**src/rtl/alarm_pkg.sv**
```systemverilog
// Shared state encoding and default timing for the door/window alarm controller.
package alarm_pkg;

   typedef logic [2:0] state_t;

   localparam state_t DISARMED    = 3'd0;
   localparam state_t EXIT_DELAY  = 3'd1;
   localparam state_t ARMED       = 3'd2;
   localparam state_t ENTRY_DELAY = 3'd3;
   localparam state_t ALARM       = 3'd4;

   localparam int EXIT_CYCLES_DEF  = 16;
   localparam int ENTRY_CYCLES_DEF = 16;
   localparam int SIREN_CYCLES_DEF = 64;
   localparam int CNT_W_DEF        = 8;

endpackage

```
**src/rtl/alarm_sync.sv**
```systemverilog
// Two-flop synchroniser for asynchronous level inputs.
// Latency 2 cycles; free-running, no backpressure.
module alarm_sync #(
   parameter int WIDTH = 1
) (
   input  logic             clk,
   input  logic             rst_n,
   input  logic [WIDTH-1:0] i_async,
   output logic [WIDTH-1:0] o_sync
);

   logic [WIDTH-1:0] r_meta;
   logic [WIDTH-1:0] r_sync;

   always_ff @(posedge clk or negedge rst_n) begin
      if (!rst_n) begin
         r_meta <= '0;
         r_sync <= '0;
      end else begin
         r_meta <= i_async;
         r_sync <= r_meta;
      end
   end

   assign o_sync = r_sync;

endmodule

```
**src/rtl/alarm_controller.sv**
```systemverilog
// Arming controller: exit/entry delays, timed siren, sticky trip flag around the sensors.
// Inputs act 2 cycles after the pin (synchronisers); outputs registered with state; no backpressure.
module alarm_controller
   import alarm_pkg::*;
#(
   parameter int EXIT_CYCLES  = EXIT_CYCLES_DEF,
   parameter int ENTRY_CYCLES = ENTRY_CYCLES_DEF,
   parameter int SIREN_CYCLES = SIREN_CYCLES_DEF,
   parameter int CNT_W        = CNT_W_DEF
) (
   input  logic       clk,
   input  logic       rst_n,
   input  logic       arm,
   input  logic       disarm,
   input  logic       door,
   input  logic       window,
   output logic       armed,
   output logic       pending,
   output logic       notify,
   output logic       tripped,
   output logic       arm_fail,
   output logic [2:0] state
);

   logic             w_a_s, w_d_s, w_dr_s, w_w_s;
   logic             w_arm_edge, w_cnt_zero, w_fail;
   state_t           r_state, w_state_nxt;
   logic [CNT_W-1:0] r_cnt, w_cnt_nxt;
   logic             r_a_prev;
   logic             r_armed, r_pending, r_notify, r_tripped, r_arm_fail;
   logic             w_armed_nxt, w_pending_nxt, w_notify_nxt, w_tripped_nxt;

   alarm_sync #(.WIDTH(1)) u_sync_arm    (.clk(clk), .rst_n(rst_n), .i_async(arm),    .o_sync(w_a_s));
   alarm_sync #(.WIDTH(1)) u_sync_disarm (.clk(clk), .rst_n(rst_n), .i_async(disarm), .o_sync(w_d_s));
   alarm_sync #(.WIDTH(1)) u_sync_door   (.clk(clk), .rst_n(rst_n), .i_async(door),   .o_sync(w_dr_s));
   alarm_sync #(.WIDTH(1)) u_sync_window (.clk(clk), .rst_n(rst_n), .i_async(window), .o_sync(w_w_s));

   // A held arm key must be released before it can arm again.
   assign w_arm_edge = w_a_s & ~r_a_prev;
   assign w_cnt_zero = (r_cnt == '0);

   always_ff @(posedge clk or negedge rst_n) begin
      if (!rst_n) begin
         r_state    <= DISARMED;
         r_cnt      <= '0;
         r_a_prev   <= 1'b0;
         r_armed    <= 1'b0;
         r_pending  <= 1'b0;
         r_notify   <= 1'b0;
         r_tripped  <= 1'b0;
         r_arm_fail <= 1'b0;
      end else begin
         r_state    <= w_state_nxt;
         r_cnt      <= w_cnt_nxt;
         r_a_prev   <= w_a_s;
         r_armed    <= w_armed_nxt;
         r_pending  <= w_pending_nxt;
         r_notify   <= w_notify_nxt;
         r_tripped  <= w_tripped_nxt;
         r_arm_fail <= w_fail;
      end
   end

   always_comb begin
      w_state_nxt = r_state;
      w_fail      = 1'b0;
      if (w_d_s) begin
         w_state_nxt = DISARMED;
      end else begin
         case (r_state)
            DISARMED:    if (w_arm_edge) w_state_nxt = EXIT_DELAY;
            EXIT_DELAY: begin
               if (w_cnt_zero) begin
                  if (w_dr_s | w_w_s) begin
                     w_state_nxt = DISARMED;
                     w_fail      = 1'b1;
                  end else begin
                     w_state_nxt = ARMED;
                  end
               end
            end
            ARMED: begin
               if (w_w_s)       w_state_nxt = ALARM;
               else if (w_dr_s) w_state_nxt = ENTRY_DELAY;
            end
            ENTRY_DELAY: if (w_w_s | w_cnt_zero) w_state_nxt = ALARM;
            ALARM:       if (w_cnt_zero) w_state_nxt = ARMED;
            default:     w_state_nxt = DISARMED;
         endcase
      end
   end

   // Counter load and output flags are decoded from the next state so they line up with state.
   always_comb begin
      w_cnt_nxt = '0;
      if (w_state_nxt != r_state) begin
         case (w_state_nxt)
            EXIT_DELAY:  w_cnt_nxt = CNT_W'(EXIT_CYCLES - 1);
            ENTRY_DELAY: w_cnt_nxt = CNT_W'(ENTRY_CYCLES - 1);
            ALARM:       w_cnt_nxt = CNT_W'(SIREN_CYCLES - 1);
            default:     w_cnt_nxt = '0;
         endcase
      end else if (!w_cnt_zero) begin
         w_cnt_nxt = r_cnt - 1'b1;
      end

      w_armed_nxt   = (w_state_nxt == ARMED) || (w_state_nxt == ENTRY_DELAY) || (w_state_nxt == ALARM);
      w_pending_nxt = (w_state_nxt == EXIT_DELAY) || (w_state_nxt == ENTRY_DELAY);
      w_notify_nxt  = (w_state_nxt == ALARM);

      w_tripped_nxt = r_tripped;
      if (w_d_s)
         w_tripped_nxt = 1'b0;
      else if ((w_state_nxt == ALARM) && (r_state != ALARM))
         w_tripped_nxt = 1'b1;
   end

   assign armed    = r_armed;
   assign pending  = r_pending;
   assign notify   = r_notify;
   assign tripped  = r_tripped;
   assign arm_fail = r_arm_fail;
   assign state    = r_state;

endmodule

```
**config.mk**
```make
export PLATFORM = asap7
export DESIGN_NAME = alarm_controller
export DESIGN_NICKNAME = d
export VERILOG_FILES = /design/src/rtl/alarm_pkg.sv /design/src/rtl/alarm_sync.sv /design/src/rtl/alarm_controller.sv
export SDC_FILE = /design/constraint.sdc
export NUM_CORES = 1
export LEC_CHECK = 0
export BUFFER_PORTS_ARGS = -buffer_cell BUFx2_ASAP7_75t_R
export CAP_MARGIN = 20
export CORE_AREA = 1 1 7.5 7.7
export CORNER = WC
export DETAILED_ROUTE_END_ITERATION = 6
export DIE_AREA = 0 0 8.5 8.7
export GPL_TIMING_DRIVEN = 0
export PLACE_DENSITY = 0.75
export SYNTH_ARGS = -nofsm -noshare
export SYNTH_HDL_FRONTEND = slang
export SYNTH_HIERARCHICAL = 1
export SYNTH_MINIMUM_KEEP_SIZE = 0
export SYNTH_SLANG_ARGS = --single-unit
```
**constraint.sdc**
```tcl
# times in ps, capacitances in fF
create_clock -name clk -period 520 [get_ports clk]
set_input_delay 52 -clock clk [delete_from_list [all_inputs] [get_ports clk]]
set_output_delay 52 -clock clk [all_outputs]
set_load 0.5 [all_outputs]
```
# Word level (Yosys, flattened, before mapping)
# Cells that the tools add are included.
# totals
register_bits	25
inputBits	6
elab_cells	57
# op_classes
addsub	1
n_eq_ne	10
n_mux	18
n_bitwise	4
reduce_logical	8
# ops
op	n
$mux W3	7
$mux W8	2
$pmux W3 S5	1
$eq A3 B2 Y1 const B	4
$pmux W6 S2	1
$logic_not A8 Y1	1
$sub A8 B1 Y8 const B	1
$eq A3 B1 Y1 const B	2
$eq A3 B3 Y1 const B	2
$mux W1	6
$logic_not A3 Y1	1
$logic_or A1 B1 Y1	3
$ne A3 B3 Y1	1
$ne A3 B3 Y1 const B	1
$mux W2	1
$or A1 B1 Y1	2
$reduce_bool A2 Y1	1
$reduce_or A2 Y1	1
$and A1 B1 Y1	1
$logic_and A1 B1 Y1	1
$not A1 Y1	1

# Logic depth before layout (Yosys ltp)
# logic_depth
ltp_word	9
ltp_mapped	8
mapped_depth_nobuf	8

# Modules after synthesis
# The synthesis kept the hierarchy.
# modules_own_cells
mod	n_inst	cells_per_inst	area_per_inst_um2	seq_area_each_um2
alarm_controller	1	95	14.084	5.686
alarm_sync	4	5	0.948	0.758

# Worst setup path before layout
# Ideal clock, no wire load.
# synth_path
kind	flip-flop to flip-flop
start	register r_cnt[3]
end	register r_cnt[7]
setup_time_ps	35.5
arrival_time_ps	459.3
setup_slack_ps	25.2
stages_incl_launch_ff	8
n_path_buf	0
path_cell_list	DFFASRHQNx1 -> AND5x2 -> AO21x1 -> OA21x2 -> OR5x1 -> OA211x2 -> NOR2x1 -> AND3x1
# synth_between
elab_chain_len	7
# synth_rtl
element	line_no	rtl
start, declared	alarm_controller.sv:28	logic [CNT_W-1:0] r_cnt, w_cnt_nxt;
start signal, assigned	alarm_controller.sv:54	r_cnt <= w_cnt_nxt;
$logic_not A8 Y1	alarm_controller.sv:40	assign w_cnt_zero = (r_cnt == '0);
$or A1 B1 Y1	alarm_controller.sv:86	ENTRY_DELAY: if (w_w_s | w_cnt_zero) w_state_nxt = ALARM;
$mux W3	alarm_controller.sv:86	
$pmux W3 S5	alarm_controller.sv:70	case (r_state)
$mux W3	alarm_controller.sv:67	if (w_d_s) begin
$ne A3 B3 Y1	alarm_controller.sv:96	if (w_state_nxt != r_state) begin
$mux W8 (*)	alarm_controller.sv:96	
net w_cnt_nxt[7]	alarm_controller.sv:28	
# The timed path passes the listed nets; every way through them passes the cells marked *.
# A chain may end at the register's enable or synchronous reset.

# Worst setup path after layout
# layout_path
start	register r_cnt[0]
end	register r_cnt[3]
# layout_between
elab_chain_len	9
# layout_rtl
element	line_no	rtl
$logic_not A8 Y1	alarm_controller.sv:40	
$or A1 B1 Y1	alarm_controller.sv:86	
$mux W3	alarm_controller.sv:86	
$pmux W3 S5	alarm_controller.sv:70	
$mux W3	alarm_controller.sv:67	
$eq A3 B2 Y1 or $eq A3 B1 Y1 (tied branches)	alarm_controller.sv:97	case (w_state_nxt)
$reduce_or A2 Y1 (no line)	-	
$pmux W6 S2	alarm_controller.sv:97	
$mux W8 (*)	alarm_controller.sv:96	
net w_cnt_nxt[3]	alarm_controller.sv:28	
# Marked as above.

==> summary.md <==
| Metric | Value |
|---|---|
| WS Path Type | `reg2reg` |
| Distinct cells, synth | `33` |
| Final Non-Filler Cells | `219` |
| Tmin final | `506 ps` |
| HP Class | `in2async` |
| CTS tree | `built` |
| Overall Power | `138 uW` |
| CP Launch Type | `flip-flop` |
| Vias in the first global route | `1105` |
| N_diodes | `0` |
| Top cells by area, synth | `DFFASRHQNx1 (49%), AND2x2 (4.9%), NOR2x1 (4.4%), INVx3 (3.3%), OA211x2 (3.3%)` |
| Netlist Area Pre-Place | `17.9 um^2` |
| Final Instance Area | `23.0 um^2` |
| Synth Register Bits | `23` |
| Initial Util | `42.9%` |
| Crit Reg-Reg Endpoint | `r_cnt[3]` |
| Initial drt markers | `29` |
| Crit share post-route | `97.2%` |
| Die width | `8.50 um` |
| Dpl cell area | `21.0 um^2` |
| Later-pin clock latency in the skew report | `72 ps` |
| DRT antenna net count | `0` |
| Worst Path Arrival | `582 ps` |
| Area of the multi-input gates | `7.45 um^2` |
| CTS root buffer | `BUFx2` |
| First-pass GRT wire length | `472 um` |
| Routed wire length | `287 um` |
| Post-synth top flop | `DFFASRHQNx1` |
| Max-Cap Viols | `0` |
| R2R cell count | `8` |
| Avg Cell Area, Syn | `0.155 um^2` |
| Most flops, register | `r_cnt` |
| CP max stage cell | `DFFASRHQNx1` |
| Clk_skew | `8.11 ps` |
| DIE AREA | `74.0 um^2` |
| R2R Path Start | `r_cnt[0]` |
| Fin. Hold Viols | `0` |
| CTS max path bufs | `2` |
| H-tree level count | `1` |
| Max Freq | `1.98 GHz` |
| Avg WL per Cell | `1.31 um` |
| Rel. slew slack | `51.1%` |
| Largest net degree at the start of global routing | `24` |
| Hpwl dp | `207 um` |
| Inst Count DP | `194` |
| Total routing usage reported by global routing | `5.01%` |
| Site Rows | `24` |
| CP Capture Type | `flip-flop` |
| Ports | `14` |
| Pre-antenna DRT Iters | `2` |
| Share of layout cells above drive strength 1 | `53.8%` |
| CP bufs+invs | `1` |
| Fin nets | `178` |
| CP Data Required Time | `596 ps` |
| Worst vdd ir | `1.56 mV` |
| PwrDens | `5980 mW/mm^2` |
| Slew Limit Fails | `0` |
| Routed vias | `1182` |
| Sink Count | `23` |
| Share of the synthesized area in the top cell type | `48.8%` |
| GP Congestion | `0.475` |
| Core box area | `41.6 um^2` |
| CTS Buf Count | `3` |
| Max FFs per register | `8` |
| Crit-path cells | `AND3x1 > BUFx3 > AO21x1 > OA21x2 > OR5x1 > OA211x2 > OA211x2 > AO21x2` |
| Seq/Total Area, Yosys | `48.8%` |
| Die Y | `8.70 um` |
| Cell mode on critical path | `OA211x2` |
| FF-to-FF setup slack | `14 ps` |
| Sequential cell area | `8.72 um^2` |
| Setup violators final | `0` |
| Cells after Synth | `115` |
| Max FO, Critical Path | `9` |
| Worst path max stage delay | `118 ps` |
| Fin util | `55.3%` |
| Status | `finished clean` |
| CTS clk-pin slew, worst paths | `58 ps` |
| Slew @ Worst Pin | `156 ps` |
| P_leak | `0.236 uW` |
| Warnings, synthesis | `36` |
| RSZ-0062 raised after global routing | `no` |
| Via density | `5.40` |
| Synth area leader | `DFFASRHQNx1` |
| Setup TNS | `0 ps` |
| Synth async-reset ratio | `100%` |
| Port bufs | `13` |
| DRC Markers | `0` |
| Layout Area Growth over Synthesis | `28.9%` |
| GRT overflow | `0` |
| Delay-heaviest family, CP | `compound AO/OA/AOI/OAI gates` |
| Fill cells | `230` |
[worst max-delay path by stage]
stage | start | endpoint | slack, ps | cells past startpoint
after global placement | r_cnt[3] | r_cnt[7] | 4 | 7
after detailed placement | pending | r_cnt[7] | 2 | 7
after CTS | r_cnt[0] | r_cnt[7] | 4 | 8
after global routing | r_cnt[0] | r_cnt[3] | 4 | 8
final | r_cnt[0] | r_cnt[3] | 14 | 8
after floorplan | r_cnt[3] | r_cnt[7] | 25 | 7
[cells in the mapped netlist (all sizes together) (2+ instances only)]
library cell,instances
INV,17
AND3,4
AND5,2
NOR2,9
AND2,10
XNOR2,3
TIEHI,5
OA211,5
MAJ,2
DFFASRHQN,23
AND4,3
AO21,8
NAND2,4
OA21,5
BUF,5
AO31,2
[cell usage in the layout (no fill, tap or decap), types with 2 or more instances in the layout]
| cell | netlist | layout |
|---|---|---|
| OA21x2 | 5 | 5 |
| TIEHIx1 | 5 | 23 |
| AO21x1 | 4 | 4 |
| NAND2x1 | 3 | 3 |
| DFFASRHQNx1 | 23 | 23 |
| NOR2x1 | 9 | 8 |
| AND4x2 | 2 | 2 |
| MAJx2 | 2 | 2 |
| BUFx2 | 2 | 38 |
| XNOR2x2 | 3 | 3 |
| AND3x1 | 4 | 4 |
| AO31x2 | 2 | 2 |
| AND2x2 | 10 | 10 |
| INVx1 | 8 | 8 |
| OA211x2 | 5 | 5 |
| INVx3 | 8 | 8 |
| BUFx3 | 1 | 2 |
| AO21x2 | 4 | 4 |
[through the flow]
step,setup WS (ps),hold WS [ps]
after CTS,4.26,15.0
after detailed placement,1.98,58.9
final,14.3,15.5
after global placement,3.76,58.8
after global routing,4.29,16.9
after floorplan,25.2,23.8
[power by group]
| group | switching, uW | internal, uW |
|---|---|---|
| sequential | 4.50 | 38.4 |
| clock | 12.3 | 11.0 |
| combinational | 30.9 | 40.4 |
| total | 47.6 | 89.8 |
[repair_timing]
item / CTS / global route
gates resized for setup: 0 / 1
hold endpoints to repair: 27 / 0
setup buffers: 3 / 9
setup endpoints to repair: 6 / 6
hold buffers: 9 / 0
[cells by family (layout without fill, tap and decap cells)]
family / Yosys count / after routing / share of synthesized area, %
AOI/OAI and AO/OA: 24 / 24 / 16.6
xor gates and xnor gates: 4 / 4 / 3.59
adders and majority gates: 2 / 2 / 1.47
buffers and inverters: 22 / 60 / 8.65
DFF: 23 / 23 / 48.8
other: 5 / 23 / 1.22
and+or+nand+nor: 35 / 35 / 19.7
[cell type report]
type | count | area share (%)
Multi-Input combinational cell | 65 | 32.3
Inverter | 17 | 4.30
Buffer | 5 | 2.41
Sequential cell | 23 | 37.8
Timing Repair Buffer | 34 | 10.8
Tap cell | 48 | 6.08
Clock buffer | 4 | 1.84
Tie cell | 23 | 4.37
[per-layer routing]
metal  track usage, %  share of wire (%)  wire [um]
M7                  0                  0          0
M6                  0                  0          0
M5               1.10               0.35          1
M4               1.40                7.7         22
M3               11.1                 54        155
M2               10.6                 38        108
No activity file was read; power rests on OpenSTA's default activity.
